==> src/rtl/gamepad_reader.sv <==
// NES/SNES serial controller reader: latches the pad, shifts BUTTONS bits out with
// a slow pad_clk, and publishes the result with valid/changed pulses and a sticky OR.
module gamepad_reader #(
  parameter int BUTTONS     = 8,
  parameter int HALF_PERIOD = 162,
  parameter int POLL_CYCLES = 450000
) (
  input  logic               raw_clk,
  input  logic               reset,
  input  logic               start,
  input  logic               auto_poll,
  input  logic               sticky_clear,
  output logic               pad_latch,
  output logic               pad_clk,
  input  logic               pad_data,
  output logic [BUTTONS-1:0] buttons,
  output logic [BUTTONS-1:0] sticky,
  output logic               valid,
  output logic               changed,
  output logic               busy
);

  localparam int PW = $clog2(2*HALF_PERIOD);
  localparam int IW = (BUTTONS > 1) ? $clog2(BUTTONS) : 1;
  localparam int TW = (POLL_CYCLES > 1) ? $clog2(POLL_CYCLES) : 1;

  localparam logic [PW-1:0] PH_H_LAST  = PW'(HALF_PERIOD-1);
  localparam logic [PW-1:0] PH_2H_LAST = PW'(2*HALF_PERIOD-1);
  localparam logic [IW-1:0] IDX_LAST   = IW'(BUTTONS-1);
  localparam logic [TW-1:0] POLL_LAST  = TW'(POLL_CYCLES-1);

  typedef enum logic [2:0] {IDLE, LATCH, READ, LOW, DONE} state_t;

  state_t             state_q, state_d;
  logic [PW-1:0]      ph_q, ph_d;
  logic [IW-1:0]      idx_q, idx_d;
  logic [BUTTONS-1:0] shift_q, shift_d;
  logic [BUTTONS-1:0] buttons_q, sticky_q;
  logic               latch_q, clk_q, valid_q, changed_q;
  logic               sync1_q, sync2_q;
  logic [TW-1:0]      poll_q;
  logic               tick;

  assign tick = auto_poll && (poll_q == POLL_LAST);

  always_comb begin
    state_d = state_q;
    ph_d    = ph_q + PW'(1);
    idx_d   = idx_q;
    shift_d = shift_q;
    case (state_q)
      IDLE: begin
        ph_d = '0;
        if (start || tick) begin
          idx_d   = '0;
          state_d = LATCH;
        end
      end
      LATCH: begin
        if (ph_q == PH_2H_LAST) begin
          ph_d    = '0;
          state_d = READ;
        end
      end
      READ: begin
        // Sample at the end of the high half so the synchronised bit has settled.
        if (ph_q == PH_H_LAST) begin
          ph_d           = '0;
          shift_d[idx_q] = ~sync2_q;
          state_d        = (idx_q == IDX_LAST) ? DONE : LOW;
        end
      end
      LOW: begin
        if (ph_q == PH_H_LAST) begin
          ph_d    = '0;
          idx_d   = idx_q + IW'(1);
          state_d = READ;
        end
      end
      DONE: begin
        ph_d    = '0;
        state_d = IDLE;
      end
      default: begin
        ph_d    = '0;
        state_d = IDLE;
      end
    endcase
  end

  always_ff @(posedge raw_clk) begin
    if (reset) begin
      state_q   <= IDLE;
      ph_q      <= '0;
      idx_q     <= '0;
      shift_q   <= '0;
      buttons_q <= '0;
      sticky_q  <= '0;
      latch_q   <= 1'b0;
      clk_q     <= 1'b1;
      valid_q   <= 1'b0;
      changed_q <= 1'b0;
      sync1_q   <= 1'b1;
      sync2_q   <= 1'b1;
      poll_q    <= '0;
    end else begin
      state_q   <= state_d;
      ph_q      <= ph_d;
      idx_q     <= idx_d;
      shift_q   <= shift_d;
      sync1_q   <= pad_data;
      sync2_q   <= sync1_q;
      poll_q    <= (poll_q == POLL_LAST) ? '0 : poll_q + TW'(1);
      latch_q   <= (state_d == LATCH);
      clk_q     <= (state_d != LOW);
      // buttons/valid/changed land together so the DONE cycle shows a coherent result.
      valid_q   <= (state_d == DONE);
      changed_q <= (state_d == DONE) && (shift_d != buttons_q);
      if (state_d == DONE)
        buttons_q <= shift_d;
      // A clear coinciding with DONE wipes old history but keeps this read.
      if (state_q == DONE)
        sticky_q <= (sticky_clear ? '0 : sticky_q) | shift_q;
      else if (sticky_clear)
        sticky_q <= '0;
    end
  end

  assign pad_latch = latch_q;
  assign pad_clk   = clk_q;
  assign buttons   = buttons_q;
  assign sticky    = sticky_q;
  assign valid     = valid_q;
  assign changed   = changed_q;
  assign busy      = (state_q != IDLE);

endmodule

==> config.mk <==
export PLATFORM = ihp-sg13g2
export DESIGN_NAME = gamepad_reader
export DESIGN_NICKNAME = d
export VERILOG_FILES = /design/src/rtl/gamepad_reader.sv
export SDC_FILE = /design/constraint.sdc
export NUM_CORES = 1
export LEC_CHECK = 0
export BUFFER_PORTS_ARGS = -buffer_cell sg13g2_buf_2
export CORE_ASPECT_RATIO = 2
export CORE_MARGIN = 20
export CORE_UTILIZATION = 60
export DETAILED_ROUTE_END_ITERATION = 8
export GPL_ROUTABILITY_DRIVEN = 0
export PLACE_DENSITY = 0.82
export SLEW_MARGIN = 20
export SYNTH_ARGS = -nofsm -noshare
export SYNTH_HDL_FRONTEND = slang
export SYNTH_SLANG_ARGS = --single-unit
==> constraint.sdc <==
create_clock -name raw_clk -period 1.75 [get_ports raw_clk]
set_input_delay 0.2625 -clock raw_clk [delete_from_list [all_inputs] [get_ports raw_clk]]
set_output_delay 0.2625 -clock raw_clk [all_outputs]
set_load 0.02 [all_outputs]
==> impl_metrics.toml <==
[route]
wl_metal2_um = 6850
wl_per_cell_um = 22.4
vias = 3084
drtAntennaViolNets = 0
dr_wl_metal4_um = 669
drt-pass1-iter-count = 4
via_per_inst = 6.06
wl_metal3_um = 3900
remaining_drc_errors = 0
initialDrtViolationCount = 247
wirelength_um = 11400

[hold_path]
worstHoldPathCells = 2
min_path_type = "in2reg"
min_from = "pad_data"
hold-path-endpoint = "sync1_q$_SDFF_PP1_"

[cts]
post-cts-setup-buffers = 0
cts_tree = "built"
clock-sinks = 63
numCtsBuffers = 17
hold_buffers = 0
cts_resized = 0
clk_latency_ps = 300
clk_transition_reported_paths_ps = 30
cts_buffer_depth = 2
cts_root_buffer = "buf_8"
cts_max_level = 4

[yosys]
synth_warnings = 1
yosysTopAreaCellShare_pct = 49.1
ys_ff_latch = 63
synth_cells = 401
ys.flop_type = "dfrbpq_1"
synth_area_leaders = "dfrbpq_1, nor2_1, nand4_1"
avgSynthCellArea_um2 = 15.7
post-synth-top-area-cell = "dfrbpq_1"
seq_area_frac_synth_pct = 49.1
syn_area_um2 = 6290
synth_cell_type_count = 32

[finish]
area_growth_pct = 22.8
final_nets = 516
final_common_cell = "nor2_1"
final_cell_mix = "nor2_1, dfrbpq_1, tiehi, nand2_1, buf_2"
final_util_pct = 76.7
drive_above_1_share_pct = 9.82
diodes = 0
stdcell_count = 509

[global_routing]
grt_overflow_total = 0
grt_antenna_before_repair = 0
grt_pass1_vias = 2938
grt_max_degree = 17
grtUsageTotal_pct = 8.41
grt_pass1_wl_um = 18500

[worst_setup_path]
r2r_cells = 6
cp.required_ps = 1920
cp-start-kind = "flip-flop"
worstSetupPathType = "reg2reg"
reg2reg_to = "changed$_SDFF_PP0_"
reg2reg_from = "ph_q[0]$_SDFF_PP0_"
r2r_slack_ps = 180
setup.worst_path.end_class = "flip-flop"
arrival_ps = 1740
path_max_fanout = 7

[sta]
fin_setup_tns_ps = 0
finalCritPeriodShare_pct = 89.8
holdWs_ps = 135
fmax_mhz = 636
rsz0062_at_grt = "false"
slew_violations = 0
finalCriticalPeriod_ps = 1570
drv_fanout = 1
setup_viol = 0
finClkSkew_ps = 7.96
slew-limit-headroom_pct = 82.3
worst_slew_pin_slew_ps = 443
hold_viol = 0

[floorplan]
fp.dieH_um = 185
fp-row-count = 37
die_w_um = 112
io_pins = 27
start_util_pct = 62.5
die-area_um2 = 20800
coreArea_um2 = 10100
taps = 0

[place]
hpwl_um = 8670
dpl.cell_count = 491
port-buffer-count = 26

[run_status]
violations = "fanout limit"
outcome = "finished, violations left"

[power_and_ir_drop]
seq_power_share_pct = 50.5
clockPowerShare_pct = 47.7
comb_power_share_pct = 1.8
power.total_mw = 3.90
powerDensity_nw_per_um2 = 505
p_leak_nw = 197
p_switching_mw = 0.554
p_int_mw = 3.34
ir_drop_uv = 22500
swShare_pct = 14.2

[job]
cap_violations = 0
[layout make-up]
cell class	instances	area [um^2]
Timing Repair Buffer	46	383
Multi-Input combinational cell	302	2950
Clock buffer	17	749
Sequential cell	63	3090
Tie cell	63	457
Fill cell	430	2340
Clock inverter	1	5.44
Inverter	17	92.5
[state kept, by name, summed over array words and instances, names as in the netlist]
| signal | flops |
|---|---|
| poll_q | 19 |
| ph_q | 9 |
| buttons | 8 |
| shift_q | 8 |
| sticky | 8 |
| idx_q | 3 |
| state_q | 3 |
| changed | 1 |
| pad_clk | 1 |
| pad_latch | 1 |
| sync1_q | 1 |
| sync2_q | 1 |
[synthesized netlist by cell type, types with 10 or more instances]
cell	n
xor2_1	13
o21ai_1	14
nand4_1	23
nand3_1	18
inv_1	17
nor2_1	68
xnor2_1	13
a22oi_1	14
buf_1	13
nand2b_1	17
nand2_1	33
a21oi_1	17
dfrbpq_1	63
and2_1	10
[worst max path at each step]
stage,from,endpoint,slack (ps),cells past startpoint
after floorplan,poll_q[0]$_SDFF_PP0_,poll_q[18]$_SDFF_PP0_,410,7
after global placement,ph_q[0]$_SDFF_PP0_,changed$_SDFF_PP0_,240,7
after detailed placement,ph_q[0]$_SDFF_PP0_,changed$_SDFF_PP0_,200,6
after CTS,ph_q[0]$_SDFF_PP0_,buttons[0]$_SDFFE_PP0P_,190,6
after global routing,ph_q[5]$_SDFF_PP0_,changed$_SDFF_PP0_,40,6
final,ph_q[0]$_SDFF_PP0_,changed$_SDFF_PP0_,180,6
[kinds of logic after synthesis]
kind of cell    after synthesis  share of synthesized area [%]
simple gates                226                           32.8
flops                        63                           49.1
compound gates               47                           7.29
buf+inv                      35                           3.92
xor+xnor                     26                           6.00
mux                           3                          0.865
other cells                   1                          0.115
[power groups by stage]
| stage | combinational, mW | clock (mW) | sequential [mW] |
|---|---|---|---|
| finish | 0.0699 | 1.86 | 1.97 |
| detailed placement | 0.0671 | 0 | 1.98 |
| global placement | 0.0659 | 0 | 1.98 |
| CTS | 0.0675 | 1.88 | 1.97 |
| global route | 0.0809 | 1.95 | 1.97 |
| floorplan | 0.0479 | 0 | 1.98 |
[critical path, cell delays in order (launching register included)]
cell and delay (ps):
dfrbpq_1 240, nor2b_1 200, nand4_1 400, o21ai_1 190
nand4_1 160, nor4_1 170, a21oi_1 100
[metal layers]
layer   vias up  part of all wire, %  GRT usage, %
Metal5        -                    0             0
Metal4        0                  5.9             0
Metal3      109                   34          9.99
Metal1     1585                    -             -
Metal2     1390                   60          25.7
[through the flow]
stage | cell area (um^2) | worst slack (ps)
floorplan | 6740 | 413
global placement | 6970 | 236
detailed placement | 6970 | 197
CTS | 7730 | 188
global route | 7730 | 39.9
finish | 7730 | 179
(Power assumes the default switching activity.)
